## src/rtl/risci_fetch_queue.sv

```systemverilog
// risci_fetch_queue: instruction prefetch unit. Owns the fetch PC, keeps at most
// one read outstanding to instruction memory and buffers returned words with
// their PCs in a small FIFO whose head is offered to decode via valid/ready.
// A redirect flushes the FIFO and restarts fetch; a response still in flight
// at that moment is waited out in DISCARD and dropped.
module risci_fetch_queue #(
   parameter int VLEN  = 64,
   parameter int ILEN  = 32,
   parameter int DEPTH = 4,
   parameter logic [VLEN-1:0] RESET_PC = '0
) (
   input  logic                         clk,
   input  logic                         rst,
   input  logic                         hlt,
   input  logic                         redirect,
   input  logic [VLEN-1:0]              redirect_pc,
   output logic                         mem_req,
   output logic [VLEN-1:0]              mem_addr,
   input  logic                         mem_ack,
   input  logic [ILEN-1:0]              mem_data,
   output logic                         out_valid,
   output logic [ILEN-1:0]              out_instr,
   output logic [VLEN-1:0]              out_pc,
   input  logic                         out_ready,
   output logic [$clog2(DEPTH+1)-1:0]   count
);

   localparam int PW = $clog2(DEPTH);
   localparam int CW = $clog2(DEPTH+1);
   localparam logic [CW-1:0] DEPTH_C = CW'(DEPTH);

   typedef enum logic [1:0] {IDLE, REQ, DISCARD} state_t;

   state_t          state_reg, state_next;
   logic [VLEN-1:0] fetch_pc_reg, fetch_pc_next;
   logic [VLEN-1:0] addr_reg, addr_next;
   logic [PW-1:0]   head_reg, head_next;
   logic [PW-1:0]   tail_reg, tail_next;
   logic [CW-1:0]   count_reg, count_next;
   logic [CW-1:0]   count_ack;
   logic            enq;
   logic            deq;

   logic [ILEN-1:0] instr_mem [DEPTH];
   logic [VLEN-1:0] pc_mem    [DEPTH];

   assign mem_req   = (state_reg != IDLE);
   assign mem_addr  = addr_reg;
   assign count     = count_reg;
   assign out_valid = (count_reg != '0);
   assign out_instr = instr_mem[head_reg];
   assign out_pc    = pc_mem[head_reg];

   // Next-state, fetch PC, request address and FIFO pointer/occupancy update.
   always_comb begin
      state_next    = state_reg;
      fetch_pc_next = fetch_pc_reg;
      addr_next     = addr_reg;
      head_next     = head_reg;
      tail_next     = tail_reg;
      count_next    = count_reg;
      enq           = 1'b0;
      deq           = out_valid && out_ready;
      // occupancy right after an ack lands, used to decide on back-to-back issue
      count_ack     = count_reg + CW'(1) - CW'(deq);

      if (redirect) begin
         // flush wins over everything; low address bits are forced to word alignment
         fetch_pc_next = redirect_pc & ~VLEN'(3);
         head_next     = '0;
         tail_next     = '0;
         count_next    = '0;
         deq           = 1'b0;
         case (state_reg)
            REQ:     state_next = mem_ack ? IDLE : DISCARD;
            DISCARD: state_next = mem_ack ? IDLE : DISCARD;
            default: state_next = IDLE;
         endcase
      end else begin
         case (state_reg)
            IDLE: begin
               // a request is only issued when a FIFO slot is free for its data
               if (!hlt && (count_reg < DEPTH_C)) begin
                  state_next = REQ;
                  addr_next  = fetch_pc_reg;
               end
            end
            REQ: begin
               if (mem_ack) begin
                  enq           = 1'b1;
                  fetch_pc_next = fetch_pc_reg + VLEN'(4);
                  if (!hlt && (count_ack < DEPTH_C)) begin
                     state_next = REQ;
                     addr_next  = fetch_pc_reg + VLEN'(4);
                  end else begin
                     state_next = IDLE;
                  end
               end
            end
            DISCARD: begin
               if (mem_ack) begin
                  state_next = IDLE;
               end
            end
            default: state_next = IDLE;
         endcase
         if (enq) begin
            tail_next = tail_reg + PW'(1);
         end
         if (deq) begin
            head_next = head_reg + PW'(1);
         end
         count_next = count_reg + CW'(enq) - CW'(deq);
      end
   end

   // Control state register with asynchronous reset.
   always_ff @(posedge clk or posedge rst) begin
      if (rst) begin
         state_reg    <= IDLE;
         fetch_pc_reg <= RESET_PC;
         addr_reg     <= RESET_PC;
         head_reg     <= '0;
         tail_reg     <= '0;
         count_reg    <= '0;
      end else begin
         state_reg    <= state_next;
         fetch_pc_reg <= fetch_pc_next;
         addr_reg     <= addr_next;
         head_reg     <= head_next;
         tail_reg     <= tail_next;
         count_reg    <= count_next;
      end
   end

   // FIFO storage: one slot per entry, written with {data, request address} on enqueue.
   genvar gi;
   generate
      for (gi = 0; gi < DEPTH; gi++) begin : g_slot
         // Capture the acknowledged word into this slot when the tail points here.
         always_ff @(posedge clk) begin
            if (enq && (tail_reg == PW'(gi))) begin
               instr_mem[gi] <= mem_data;
               pc_mem[gi]    <= addr_reg;
            end
         end
      end
   endgenerate

endmodule

```

## config.mk

```make
export PLATFORM = ihp-sg13g2
export DESIGN_NAME = risci_fetch_queue
export DESIGN_NICKNAME = d
export VERILOG_FILES = /design/src/rtl/risci_fetch_queue.sv
export SDC_FILE = /design/constraint.sdc
export NUM_CORES = 1
export LEC_CHECK = 0
export BUFFER_PORTS_ARGS = -buffer_cell sg13g2_buf_2
export CORE_MARGIN = 20
export CORE_UTILIZATION = 60
export CTS_BUF_LIST = sg13g2_buf_2
export CTS_CLUSTER_DIAMETER = 120
export DETAILED_ROUTE_END_ITERATION = 8
export PLACE_DENSITY = 0.84
export SYNTH_ARGS = -nofsm -noshare
export SYNTH_HDL_FRONTEND = slang
export SYNTH_SLANG_ARGS = --single-unit
```

## constraint.sdc

```tcl
create_clock -name clk -period 3.35 [get_ports clk]
set_input_delay 0.335 -clock clk [delete_from_list [all_inputs] [get_ports clk]]
set_output_delay 0.335 -clock clk [all_outputs]
set_load 0.01 [all_outputs]
```

## ihp-sg13g2_excerpts/config.mk

```make
# Excerpt of ihp-sg13g2/config.mk
# The design's config.mk overrides what is set with ?=.
export DONT_USE_CELLS += \
sg13g2_lgcp_1 \
sg13g2_sighold \
sg13g2_slgcp_1 \
sg13g2_dfrbp_2
export CORE_MARGIN ?= 17.5
export PLACE_DENSITY ?= 0.65
export MIN_ROUTING_LAYER    ?= Metal2
export MAX_ROUTING_LAYER    ?= Metal5
```

## ihp-sg13g2_excerpts/tech.lef

```lef
# Excerpt of ihp-sg13g2/lef/sg13g2_tech.lef
LAYER Metal1
  TYPE ROUTING ;
  DIRECTION HORIZONTAL ;
  PITCH 0.42 ;
  WIDTH 0.16 ;
END Metal1
LAYER Metal2
  TYPE ROUTING ;
  DIRECTION VERTICAL ;
  PITCH 0.48 ;
  WIDTH 0.20 ;
END Metal2
LAYER Metal3
  TYPE ROUTING ;
  DIRECTION HORIZONTAL ;
  PITCH 0.42 ;
  WIDTH 0.20 ;
END Metal3
LAYER Metal4
  TYPE ROUTING ;
  DIRECTION VERTICAL ;
  PITCH 0.48 ;
  WIDTH 0.20 ;
END Metal4
LAYER Metal5
  TYPE ROUTING ;
  DIRECTION HORIZONTAL ;
  PITCH 0.42 ;
  WIDTH 0.20 ;
END Metal5
# Excerpt of ihp-sg13g2/lef/sg13g2_stdcell.lef
SITE CoreSite
  CLASS CORE ;
  SIZE 0.48 BY 3.78 ;
END CoreSite
```

## ihp-sg13g2_excerpts/setRC.tcl

```tcl
# Excerpt of ihp-sg13g2/setRC.tcl
# Resistance in kohm and capacitance in pF, per um of wire. Final timing uses extracted values instead.
set_layer_rc -layer Metal2 -resistance 2.53519E-03 -capacitance 1.69121E-04
set_layer_rc -layer Metal3 -resistance 1.54329E-03 -capacitance 1.82832E-04
set_layer_rc -layer Metal4 -resistance 6.31424E-04 -capacitance 1.66454E-04
set_layer_rc -layer Metal5 -resistance 6.84051E-04 -capacitance 8.57431E-05
set_wire_rc -signal -resistance 2.07259E-03 -capacitance 1.73072E-04
set_wire_rc -clock -resistance 2.48603E-03 -capacitance 1.44812E-04
```

## ihp-sg13g2_excerpts/cells.lib

```liberty
/* Parts of the Liberty data used for synthesis and timing (excerpt, values as in the source).
   Cells: for some kinds of gate, the type with the most instances after synthesis of the first run.
   It also covers part of the worst setup path after layout of the first run. Some of that path's
   arcs have their delay table, with only the index points near the path's slews and loads. Where
   several tables fit an arc's edges, the slowest sets its delay; tables that set no delay on this
   path are left out. The other tables are samples, cut to their first index points. Everything else
   is left out. */
/* ihp-sg13g2/lib/sg13g2_stdcell_typ_1p20V_25C.lib */
library (sg13g2_stdcell_typ_1p20V_25C) {
  delay_model : table_lookup;
  capacitive_load_unit (1,pf);
  leakage_power_unit : "1pW";
  time_unit : "1ns";
  voltage_unit : "1V";
  nom_temperature : 25;
  nom_voltage : 1.2;
  operating_conditions (sg13g2_stdcell_typ_1p20V_25C) {
    process : 1;
    temperature : 25;
    voltage : 1.2;
  }
  power_lut_template (POWER_7x7ds1) {
    variable_1 : input_transition_time;
    variable_2 : total_output_net_capacitance;
  }
  lu_table_template (TIMING_DELAY_7x7ds1) {
    variable_1 : input_net_transition;
    variable_2 : total_output_net_capacitance;
  }
  power_lut_template (passive_POWER_7x1ds1) {
    variable_1 : input_transition_time;
  }
  cell (sg13g2_buf_1) {
    area : 7.2576;
    cell_leakage_power : 110.317;
    pin (X) {
      direction : "output";
      function : "A";
      max_capacitance : 0.3;
      timing () {
        related_pin : "A";
        timing_sense : positive_unate;
        timing_type : combinational;
        cell_rise (TIMING_DELAY_7x7ds1) {
          index_1 ("0.3294, 0.6408");
          index_2 ("0.039, 0.0648");
          values ( \
            "0.246186, 0.317797", \
            "0.292117, 0.363637" \
          );
        }
      }
    }
    pin (A) {
      direction : "input";
      capacitance : 0.00226339;
    }
  }
  cell (sg13g2_buf_2) {
    area : 9.072;
    pin (X) {
      direction : "output";
      function : "A";
      max_capacitance : 0.6;
      timing () {
        related_pin : "A";
        timing_sense : positive_unate;
        timing_type : combinational;
        cell_rise (TIMING_DELAY_7x7ds1) {
          index_1 ("0.0966, 0.174, 0.3294");
          index_2 ("0.078, 0.1296");
          values ( \
            "0.20844, 0.280341", \
            "0.234213, 0.306203", \
            "0.272788, 0.344359" \
          );
        }
      }
    }
    pin (A) {
      direction : "input";
      capacitance : 0.00261926;
    }
  }
  cell (sg13g2_dfrbpq_1) {
    area : 48.9888;
    cell_leakage_power : 510.516;
    pin (Q) {
      direction : "output";
      function : "IQ";
      max_capacitance : 0.3;
      timing () {
        related_pin : "CLK";
        timing_sense : non_unate;
        timing_type : rising_edge;
        cell_rise (TIMING_DELAY_7x7ds1) {
          index_1 ("0.0186, 0.0966, 0.174");
          index_2 ("0.0648, 0.108, 0.18");
          values ( \
            "0.336742, 0.456284, 0.655461", \
            "0.374646, 0.494267, 0.693571", \
            "0.400172, 0.519756, 0.718981" \
          );
        }
      }
    }
    pin (CLK) {
      direction : "input";
      capacitance : 0.00276968;
      internal_power () {
        rise_power (passive_POWER_7x1ds1) {
          index_1 ("0.0186, 0.0966");
          values ( \
            "0.0110468, 0.0106605" \
          );
        }
      }
    }
    pin (D) {
      direction : "input";
      capacitance : 0.00141962;
    }
    pin (RESET_B) {
      direction : "input";
      capacitance : 0.00508666;
    }
    ff (IQ,IQN) {
      clear : "RESET_B'";
      clocked_on : "CLK";
      next_state : "D";
    }
  }
  cell (sg13g2_mux2_1) {
    area : 18.144;
    cell_leakage_power : 246.339;
    pin (X) {
      direction : "output";
      function : "(!S*A0)+(S*A1)";
      max_capacitance : 0.3;
      internal_power () {
        related_pin : "S";
        rise_power (POWER_7x7ds1) {
          index_1 ("0.0186, 0.0966");
          index_2 ("0.001, 0.0234, 0.039");
          values ( \
            "0.00907677, 0.00945737, 0.00948487", \
            "0.00898543, 0.00934673, 0.00940513" \
          );
        }
      }
    }
    pin (A0) {
      direction : "input";
      capacitance : 0.00278055;
    }
    pin (A1) {
      direction : "input";
      capacitance : 0.00288461;
    }
    pin (S) {
      direction : "input";
      capacitance : 0.00505031;
    }
  }
  cell (sg13g2_mux4_1) {
    area : 38.1024;
    pin (X) {
      direction : "output";
      function : "(A0*(!S0*!S1))+(A1*(S0*!S1))+(A2*(!S0*S1))+(A3*(S0*S1))";
      max_capacitance : 0.3;
      timing () {
        related_pin : "S0";
        timing_sense : negative_unate;
        timing_type : combinational;
        when : "(A2 * !A3 * S1)";
        cell_fall (TIMING_DELAY_7x7ds1) {
          index_1 ("0.174, 0.3294");
          index_2 ("0.001, 0.0234");
          values ( \
            "0.259685, 0.3404", \
            "0.296848, 0.377372" \
          );
        }
      }
    }
    pin (A0) {
      direction : "input";
      capacitance : 0.0027824;
    }
    pin (A1) {
      direction : "input";
      capacitance : 0.00275974;
    }
    pin (A2) {
      direction : "input";
      capacitance : 0.00278105;
    }
    pin (A3) {
      direction : "input";
      capacitance : 0.00284281;
    }
    pin (S0) {
      direction : "input";
      capacitance : 0.00824878;
    }
    pin (S1) {
      direction : "input";
      capacitance : 0.00501805;
    }
  }
  cell (sg13g2_nand2_1) {
    area : 7.2576;
    cell_leakage_power : 81.2456;
    pin (Y) {
      direction : "output";
      function : "!(A*B)";
      max_capacitance : 0.3;
    }
    pin (A) {
      direction : "input";
      capacitance : 0.00288593;
    }
    pin (B) {
      direction : "input";
      capacitance : 0.00297812;
    }
  }
  cell (sg13g2_o21ai_1) {
    area : 9.072;
    cell_leakage_power : 126.64;
    pin (Y) {
      direction : "output";
      function : "!((A1+A2)*B1)";
      max_capacitance : 0.3;
    }
    pin (A1) {
      direction : "input";
      capacitance : 0.00337155;
    }
    pin (A2) {
      direction : "input";
      capacitance : 0.0033406;
    }
    pin (B1) {
      direction : "input";
      capacitance : 0.00320963;
    }
  }
}
```

Cells and area after synthesis of the first run, for the excerpt's cell types
{"cell_type": "dfrbpq_1", "count": 509, "area_um2": 24935.3}
{"cell_type": "mux2_1", "count": 379, "area_um2": 6876.6}
{"cell_type": "nand2_1", "count": 157, "area_um2": 1139.4}
{"cell_type": "buf_1", "count": 156, "area_um2": 1132.2}
{"cell_type": "o21ai_1", "count": 122, "area_um2": 1106.8}
{"cell_type": "mux4_1", "count": 94, "area_um2": 3581.6}
{"cell_type": "buf_2", "count": 62, "area_um2": 562.5}
{"cell_type": "types not in the excerpt (26)", "count": 370, "area_um2": 4590.4}
{"cell_type": "all cells", "count": 1849, "area_um2": 43924.7}

Slew, load and delay along the final worst setup path of the first run
Extracted parasitics: loads include the wires, and delays are computed at the effective capacitance, not at the whole load.
{"block": "layout_launch", "path_type": "register to output", "launch_clk_at_ns": 0.5309}
{"cell_type": "dfrbpq_1", "pins": "CLK->Q", "edge_in_out": "rise->rise", "input_wire_delay_ns": 0.0000, "input_slew_ns": 0.0809, "output_load_pF": 0.0989, "cell_delay_ns": 0.4573, "out_arrival_ns": 0.9882}
{"cell_type": "buf_1", "pins": "A->X", "edge_in_out": "rise->rise", "input_wire_delay_ns": 0.0021, "input_slew_ns": 0.4028, "output_load_pF": 0.0517, "cell_delay_ns": 0.2919, "out_arrival_ns": 1.2821}
{"cell_type": "buf_2", "pins": "A->X", "edge_in_out": "rise->rise", "input_wire_delay_ns": 0.0008, "input_slew_ns": 0.2161, "output_load_pF": 0.0790, "cell_delay_ns": 0.2447, "out_arrival_ns": 1.5277}
{"cell_type": "buf_2", "pins": "A->X", "edge_in_out": "rise->rise", "input_wire_delay_ns": 0.0026, "input_slew_ns": 0.1675, "output_load_pF": 0.0965, "cell_delay_ns": 0.2568, "out_arrival_ns": 1.7870}
{"cell_type": "mux4_1", "pins": "S0->X", "edge_in_out": "rise->fall", "input_wire_delay_ns": 0.0017, "input_slew_ns": 0.2022, "output_load_pF": 0.0080, "cell_delay_ns": 0.2916, "out_arrival_ns": 2.0804}
{"cell_type": "buf_2", "pins": "A->X", "edge_in_out": "fall->fall", "input_wire_delay_ns": 0.0001, "input_slew_ns": 0.0551, "output_load_pF": 0.0189, "cell_delay_ns": 0.1021, "out_arrival_ns": 2.1826}
{"block": "layout_path_end", "arrival_time_ns": 2.1831, "required_ns": 3.0150, "slack_ns": 0.8319}

==> results.toml, run 1 <==
[place]
portBuffers = 260
gp_congestion = 0.5573
dp_hpwl_mm = 61.28

[critical_path]
endpoint_kind = "output port"
path_class = "register to output port"
cp_max_fo = 8
crit_required_ns = 3.01
crit_path_end = "out_instr[14]"
worstReg2RegStart = "fetch_pc_reg[19]"
arrival_ns = 2.18
r2r_slack_ns = 1.02
regToRegEndpoint = "fetch_pc_reg[60]"
worstSetupStartpointType = "register"
r2r_cells = 8
startpoint = "head_reg[0]"

[drt]
firstDrtPassIters = 4
vias_per_cell = 5.926
drc = 0
detail_route.wl_per_cell_um = 30.81
ant_nets = 0
num_vias = 15450
drt-total-wl_mm = 80.32
drt_iter0_drc = 684

[grt]
grt_max_degree = 17
antenna_found_initial = 1
grt_pass1_wl_mm = 122.4
overflow = 0
track_usage_pct = 10.64
grt_pass1_vias = 16708

[power_and_ir_drop]
switchingPower_mw = 2.938
leakage_nw = 1639
internal_power_mw = 11.54
switching_share_pct = 20.29
vdd_ir_drop_max_v = 0.004027
p_clk_share_pct = 12.2
power_density_nw_per_um2 = 286.8
seq_power_share_pct = 66.7
pwr-share-comb_pct = 21.1

[timing]
setup_tns_ns = 0
min_period_ns = 2.518
setup_viol = 0
clock.fmax_mhz = 397.1
relSlewSlack_pct = 65.95
skew_ns = 0.04613
hold_viol = 0
drv_slew = 0
rsz0062_at_grt = "no"
holdWs_ns = 0.1001
drv_fanout = 1
tightest_slew_ns = 0.8539
min_period_over_period_pct = 75.17

[cts]
cts_root_buf = "buf_2"
cts_made_buffers = 81
clk_pin_slew_worst_paths_ns = 0.08
cts_sinks = 509
cts_max_path_buffers = 3
tritoncts = "built"
ctsHtreeMaxLevel = 4
postCtsSetupRepairBufs = 0
clock_latency_ns = 0.57

[floorplanning]
die_height_um = 310.6
placeableCoreArea_sq_um = 71510
start_util_pct = 61.43
row_count = 70
tapCellCount = 0
io_pins = 267
die-width_um = 310.6
dieArea_sq_um = 96450

[synthesis]
netlist.area_leader.share_pct = 56.77
synth.distinct_cells = 33
yosysWarnings = 1
synth_area_leaders = "dfrbpq_1 57%, mux2_1 16%, mux4_1 8.2%, xnor2_1 2.6%, nand2_1 2.6%"
syn-mean-instance-area_sq_um = 23.76
syn_area_sq_um = 43920
seq_area_frac_synth_pct = 56.77
synth_area_leader_cell = "dfrbpq_1"
synth_most_common_cell = "dfrbpq_1"
synth-seq-cells = 509
synth_ff_type = "dfrbpq_1"
ys_top_cells_by_count = "509 x dfrbpq_1, 379 x mux2_1, 157 x nand2_1, 156 x buf_1, 122 x o21ai_1"
netlist_instances = 1849

[final_layout]
area_growth_pct = 14.94
drive_gt1_share_pct = 14.58
ff_latch_area_sq_um = 24940
largest_reg_flops = 248
multi_input_area_sq_um = 16630
top_regs = "pc_mem x248, instr_mem x128"
top_register = "pc_mem"
fin_nets = 2710
nFillCells = 2919
diodes = 0

[hold_path]
hp-class = "primary input to register"

[run]
maxCapViolCount = 0

[status]
violations = "fanout limit"
outcome = "complete, but fails checks"
through the flow:
stage                     instances  utilization (%)  worst slack (ns)  cell area (sq um)  power [mW]
after floorplan                2227                -            0.5347              46670       11.83
after global placement         2429            67.37             1.019              48180       12.78
after detailed placement       2429            67.37            0.9618              48180       12.86
after CTS                      2606            70.59            0.7283              50470       14.51
after global routing           2607            70.61            0.5949              50490       14.96
final                          2607            70.61            0.8319              50490       14.48
layout make-up:
type | count | area share (%)
Sequential cell | 509 | 49.39
Clock inverter | 1 | 0.02156
Inverter | 15 | 0.1617
Multi-Input combinational cell | 1075 | 32.94
Timing Repair Buffer | 546 | 10.57
Clock buffer | 81 | 1.455
Tie cell | 380 | 5.462
per-layer routing:
metal	wire length (um)	global-route usage (%)	vias up
Metal4	1330	0.1449	4
Metal1	-	-	8048
Metal3	34650	16.84	180
Metal2	44310	26.54	7218
Metal5	33	0	-
kinds of logic after synthesis:
group | synth area share, %
AO/OA/AOI/OAI | 2.681
AND/OR/NAND/NOR | 7.047
other | 0.03305
buffers and inverters | 5.333
XOR/XNOR | 4.329
flip-flops | 56.77
multiplexers | 23.81
power groups by stage:
stage,Sequential [mW],Combinational [mW],Clock [mW]
floorplan,9.62,2.21,0
global placement,9.81,2.97,0
detailed placement,9.86,3.00,0
CTS,9.65,3.09,1.77
global route,9.70,3.26,1.99
finish,9.65,3.05,1.77
timing repair:
| action | 4_1_cts | 5_1_grt |
|---|---|---|
| endpoints found under the hold margin | 191 | 1 |
| resized for setup | 0 | 0 |
| hold buffers | 95 | 1 |
worst min-delay path by stage:
stage | from | to | slack [ns] | cells past startpoint
2_1_floorplan | instr_mem[1][31] | instr_mem[1][31] | 0.30 | 1
3_3_place_gp | pc_mem[1][24] | pc_mem[1][24] | 0.31 | 1
3_5_place_dp | instr_mem[2][31] | instr_mem[2][31] | 0.31 | 1
4_1_cts | hlt | state_reg[0] | 0.01 | 4
5_1_grt | out_ready | count[2] | 0.007 | 4
6_report | out_ready | count[2] | 0.10 | 4
cell usage in the layout, fill, tap and decap left out:
| cell type | count |
|---|---|
| a21o_1 | 1 |
| a21oi_1 | 4 |
| a22oi_1 | 2 |
| and2_1 | 7 |
| and3_1 | 6 |
| and4_1 | 4 |
| buf_1 | 173 |
| buf_2 | 358 |
| dfrbpq_1 | 509 |
| dlygate4sd3_1 | 96 |
| inv_1 | 15 |
| inv_4 | 1 |
| mux2_1 | 379 |
| mux4_1 | 94 |
| nand2_1 | 157 |
| nand2b_1 | 1 |
| nand3_1 | 38 |
| nand3b_1 | 2 |
| nand4_1 | 24 |
| nor2_1 | 48 |
| nor2b_1 | 5 |
| nor3_1 | 15 |
| nor3_2 | 5 |
| nor4_1 | 11 |
| nor4_2 | 16 |
| o21ai_1 | 122 |
| or2_1 | 1 |
| or4_1 | 2 |
| tiehi | 376 |
| tielo | 4 |
| xnor2_1 | 79 |
| xor2_1 | 52 |
critical path: stages, from the launching register on:
cell and delay (ns):
dfrbpq_1 0.46, buf_1 0.29, buf_2 0.24, buf_2 0.26, mux4_1 0.29, buf_2 0.10
(Power assumes the default switching activity.)
==> inputs of run 2 (changes only) <==
CORE_UTILIZATION = 54   (was 60)
PLACE_DENSITY = 0.8   (was 0.84)
clock period = 2.2 ns   (was 3.35 ns; I/O delays follow)
==> run 2 against run 1 <==
  * Combinational power increased by 57%
  * Core utilization fell by 6.4 points
  * Cell count up 1.5%
  * The run still ends with fanout limit unresolved
  * Global-route usage down 0.57 points
  * Clock power up 53%
  * Via count up 1.3%
  * Highest routed layer unchanged
  * Worst setup slack worse by 0.55 ns
==> results.toml, run 2 (synthesized netlist as in run 1, its figures left out) <==
[status]
outcome = "complete, but fails checks"
violations = "fanout limit"

[cts]
cts_sinks = 509
tritoncts = "built"
ctsHtreeMaxLevel = 4
clock_latency_ns = 0.57
cts_max_path_buffers = 3
cts_made_buffers = 81
cts_root_buf = "buf_2"
clk_pin_slew_worst_paths_ns = 0.10

[grt]
overflow = 0
antenna_found_initial = 0
grt_max_degree = 17
grt_pass1_wl_mm = 125.4
track_usage_pct = 10.07
grt_pass1_vias = 16982

[critical_path]
r2r_cells = 7
worstSetupStartpointType = "register"
endpoint_kind = "register"
slowest_stage = "nand3_1"
cpPeakStageDelay_ns = 0.40
crit_required_ns = 2.64
cp_max_fo = 8
path_cells = "nand4_1 > nor4_2 > nand3_1 > buf_1 > nor2_1 > xnor2_1 > o21ai_1"
arrival_ns = 2.35
path_class = "register to register"

[timing]
drv_slew = 0
min_period_over_period_pct = 87.14
tightest_slew_ns = 0.5578
rsz0062_at_grt = "no"
drv_fanout = 1
min_period_ns = 1.917
clock.fmax_mhz = 521.7
skew_ns = 0.02872
hold_viol = 0
setup_ws_ns = 0.2830
relSlewSlack_pct = 77.75
holdWs_ns = 0.1553
setup_viol = 0
setup_tns_ns = 0

[place]
dp_slack_ns = 0.1356
dp_hpwl_mm = 64.05
dp_cells = 2461
portBuffers = 260
gp_congestion = 0.5475

[drt]
detail_route.wl_per_cell_um = 31.33
vias_per_cell = 5.915
drt-total-wl_mm = 82.90
ant_nets = 0
drc = 0
firstDrtPassIters = 5
drt_iter0_drc = 668
num_vias = 15652

[floorplanning]
dieArea_sq_um = 105800
placeableCoreArea_sq_um = 79620
io_pins = 267
die_height_um = 325.2
die-width_um = 325.2
start_util_pct = 55.17
row_count = 74
tapCellCount = 0

[final_layout]
final_common_cell = "dfrbpq_1"
fin_nets = 2749
final_cell_mix = "507 x dfrbpq_1, 379 x mux2_1, 376 x tiehi"
top_regs = "pc_mem x248, instr_mem x128"
diodes = 0
fin_cells = 2646
top_register = "pc_mem"
area_growth_pct = 16.32
drive_gt1_share_pct = 15.80
largest_reg_flops = 248

[power_and_ir_drop]
vdd_ir_drop_max_v = 0.005301
totalPowerFinal_mw = 22.18
power_density_nw_per_um2 = 434.1
leakage_nw = 2101

[hold_path]
hp-class = "primary input to register"
hold_depth = 3

[run]
maxCapViolCount = 0
run 2: cell count changes in the layout (fill, tap and decap cells not counted), sizes merged:
| cell | change |
|---|---|
| dlygate4sd3 | +3 |
| buf | +36 |
run 2: power breakdown:
group | total, mW | switching [mW] | internal [mW]
combinational | 4.79 | 1.88 | 2.90
sequential | 14.7 | 0.676 | 14.0
clock | 2.71 | 1.97 | 0.744
total | 22.2 | 4.53 | 17.7
run 2: through the flow:
step	area, sq um	utilization, %
2_1_floorplan	46670	-
3_3_place_gp	48630	61.08
3_5_place_dp	48630	61.08
4_1_cts	50980	64.03
5_1_grt	51090	64.17
6_report	51090	64.17
run 2: path summary, 6_finish.rpt:
path	end	slack, ns	start
max	mem_addr[47]	0.28	fetch_pc_reg[10]
min	state_reg[1]	0.16	mem_ack
max reg2reg	mem_addr[47]	0.28	fetch_pc_reg[10]
min reg2reg	pc_mem[2][6]	0.33	pc_mem[2][6]
max in group asynchronous	fetch_pc_reg[38]	1.14	rst
min in group asynchronous	fetch_pc_reg[18]	0.47	rst
run 2: metal layers:
layer	wire, um	track usage (%)	vias up
Metal5	12	0	-
Metal4	1806	0.05609	2
Metal1	-	-	8127
Metal2	45150	25.43	7262
Metal3	35930	15.77	261
run 2: area by class of cell:
class                           count  area, sq um
Fill cell                        3648        28530
Clock buffer                       81        734.8
Timing Repair Buffer              585         5933
Multi-Input combinational cell   1075        16630
Sequential cell                   509        24940
Inverter                           15        83.46
Clock inverter                      1        10.89
Tie cell                          380         2758
run 2: repair_timing:
| item | CTS | global route |
|---|---|---|
| hold endpoints to repair | 197 | 3 |
| setup endpoints to repair | 39 | 36 |
| pin swaps | 0 | 1 |
| setup buffers | 0 | 4 |
| gates resized for setup | 1 | 2 |
| gates cloned | 0 | 0 |
| hold buffers | 98 | 1 |
run 2: worst max-delay path, delay by kind of cell, from the launching register on:
family	cells	cell delay [ns]
DFF	1	0.29
AOI/OAI and AO/OA	1	0.11
buffers and inverters	1	0.18
xor gates and xnor gates	1	0.08
and+or+nand+nor	4	1.14
==> inputs of run 3 (changes only) <==
CORE_UTILIZATION = 64   (was 54)
PLACE_DENSITY = 0.89   (was 0.8)
clock period = 2.3 ns   (was 2.2 ns; I/O delays follow)
==> run 3 against run 2 <==
  * The flow still finishes with violations (fanout limit)
  * Clock-buffer cell count is the same
  * Clock skew up 0.011 ns
  * Combinational power fell by 5.2%
  * Non-clock buffer count is 15 lower
  * Largest power group unchanged
==> results.toml, run 3 (synthesized netlist as in run 1, its figures left out) <==
[cts]
clk_pin_slew_worst_paths_ns = 0.09
tritoncts = "built"
cts_root_buf = "buf_2"
cts_made_buffers = 81
cts_sinks = 509
clock_latency_ns = 0.56
cts_max_path_buffers = 3
ctsHtreeMaxLevel = 4
postCtsSetupRepairBufs = 0

[place]
portBuffers = 260
dp_hpwl_mm = 62.04
dp_cells = 2451
gp_congestion = 0.5373
placed_area_sq_um = 48520

[final_layout]
fin_cells = 2631
largest_reg_flops = 248
drive_gt1_share_pct = 15.66
final_common_cell = "dfrbpq_1"
diodes = 0
top_regs = "pc_mem x248, instr_mem x128"
area_growth_pct = 15.81
nFillCells = 2544
final_util_pct = 75.65
fin_nets = 2734
top_register = "pc_mem"
final_cell_mix = "508 x dfrbpq_1, 379 x mux2_1, 376 x buf_2, 376 x tiehi, 165 x buf_1"
fin_area_sq_um = 50870

[timing]
clock.fmax_mhz = 489.6
min_period_over_period_pct = 88.81
drv_slew = 0
hold_viol = 0
setup_viol = 0
setup_tns_ns = 0
rsz0062_at_grt = "no"
tightest_slew_ns = 0.5060
drv_fanout = 1
skew_ns = 0.04020
relSlewSlack_pct = 79.82
min_period_ns = 2.043

[hold_path]
hp-class = "primary input to register"
hold_depth = 3

[drt]
drc = 0
firstDrtPassIters = 4
drt-total-wl_mm = 83.24
ant_nets = 0
drt_iter0_drc = 866
vias_per_cell = 6.083
num_vias = 16004
detail_route.wl_per_cell_um = 31.64

[power_and_ir_drop]
leakage_nw = 1367
vdd_ir_drop_max_v = 0.008824
power_density_nw_per_um2 = 416.8

[critical_path]
crit_required_ns = 2.69
arrival_ns = 2.43
path_class = "register to register"
r2r_cells = 6
endpoint_kind = "register"
cp_max_fo = 8
worstSetupStartpointType = "register"

[status]
outcome = "complete, but fails checks"
violations = "fanout limit"

[grt]
overflow = 0
track_usage_pct = 11.80
grt_pass1_wl_mm = 125.8
grt_pass1_vias = 16922
grt_max_degree = 17
antenna_found_initial = 1

[floorplanning]
die_height_um = 302.0
die-width_um = 302.0
placeableCoreArea_sq_um = 67240
dieArea_sq_um = 91190
start_util_pct = 65.32
io_pins = 267
row_count = 68
tapCellCount = 0

[run]
maxCapViolCount = 0
run 3: worst paths after layout:
check,slack (ns),start,endpoint
min in group asynchronous,0.13,rst,mem_addr[63]
hold reg to reg,0.33,pc_mem[1][22],pc_mem[1][22]
max in group asynchronous,1.57,rst,mem_addr[45]
setup / recovery,0.26,fetch_pc_reg[5],mem_addr[21]
setup reg to reg,0.26,fetch_pc_reg[5],mem_addr[21]
hold / removal,0.07,redirect,pc_mem[1][4]
run 3: routing by layer:
metal,routed length (um),vias to the layer above,GRT usage [%]
Metal4,3297,6,0.6832
Metal3,34510,361,17.67
Metal1,-,8085,-
Metal2,45420,7552,30.17
Metal5,20,-,0
run 3: metrics by stage:
| stage | worst slack, ns | hold WS [ns] | power, mW |
|---|---|---|---|
| after CTS | 0.03894 | 0.04473 | 21.17 |
| after global placement | 0.3451 | 0.3076 | 18.60 |
| after global routing | 0.09614 | 0.005152 | 21.86 |
| after floorplan | 0.6997 | 0.2859 | 17.21 |
| final | 0.2574 | 0.06707 | 21.20 |
| after detailed placement | 0.2876 | 0.3094 | 18.76 |
run 3: final cells by class:
type | count | area, sq um | share of cell area [%]
Clock buffer | 81 | 734.8 | 1.445
Clock inverter | 1 | 10.89 | 0.02140
Inverter | 15 | 83.46 | 0.1641
Multi-Input combinational cell | 1075 | 16630 | 32.70
Sequential cell | 509 | 24940 | 49.02
Tie cell | 380 | 2758 | 5.422
Timing Repair Buffer | 570 | 5712 | 11.23
run 3: repair_timing:
item | 4_1_cts | 5_1_grt
endpoints found under the setup margin | 0 | 11
hold buffers | 98 | 0
hold endpoints to repair | 194 | 0
gates resized for setup | 0 | 2
run 3: worst max-delay path, cell delays in order, from the launching register on:
cell and delay [ns]:
dfrbpq_1 0.28, nand3_1 0.29, or4_1 0.39, nor3_1 0.45
nand4_1 0.22, xor2_1 0.13, o21ai_1 0.12
run 3: report_power, final:
part,total (mW),switching (mW),internal [mW]
logic,4.54,1.82,2.73
registers,14.1,0.672,13.4
clock network,2.59,1.88,0.711
total,21.2,4.36,16.8
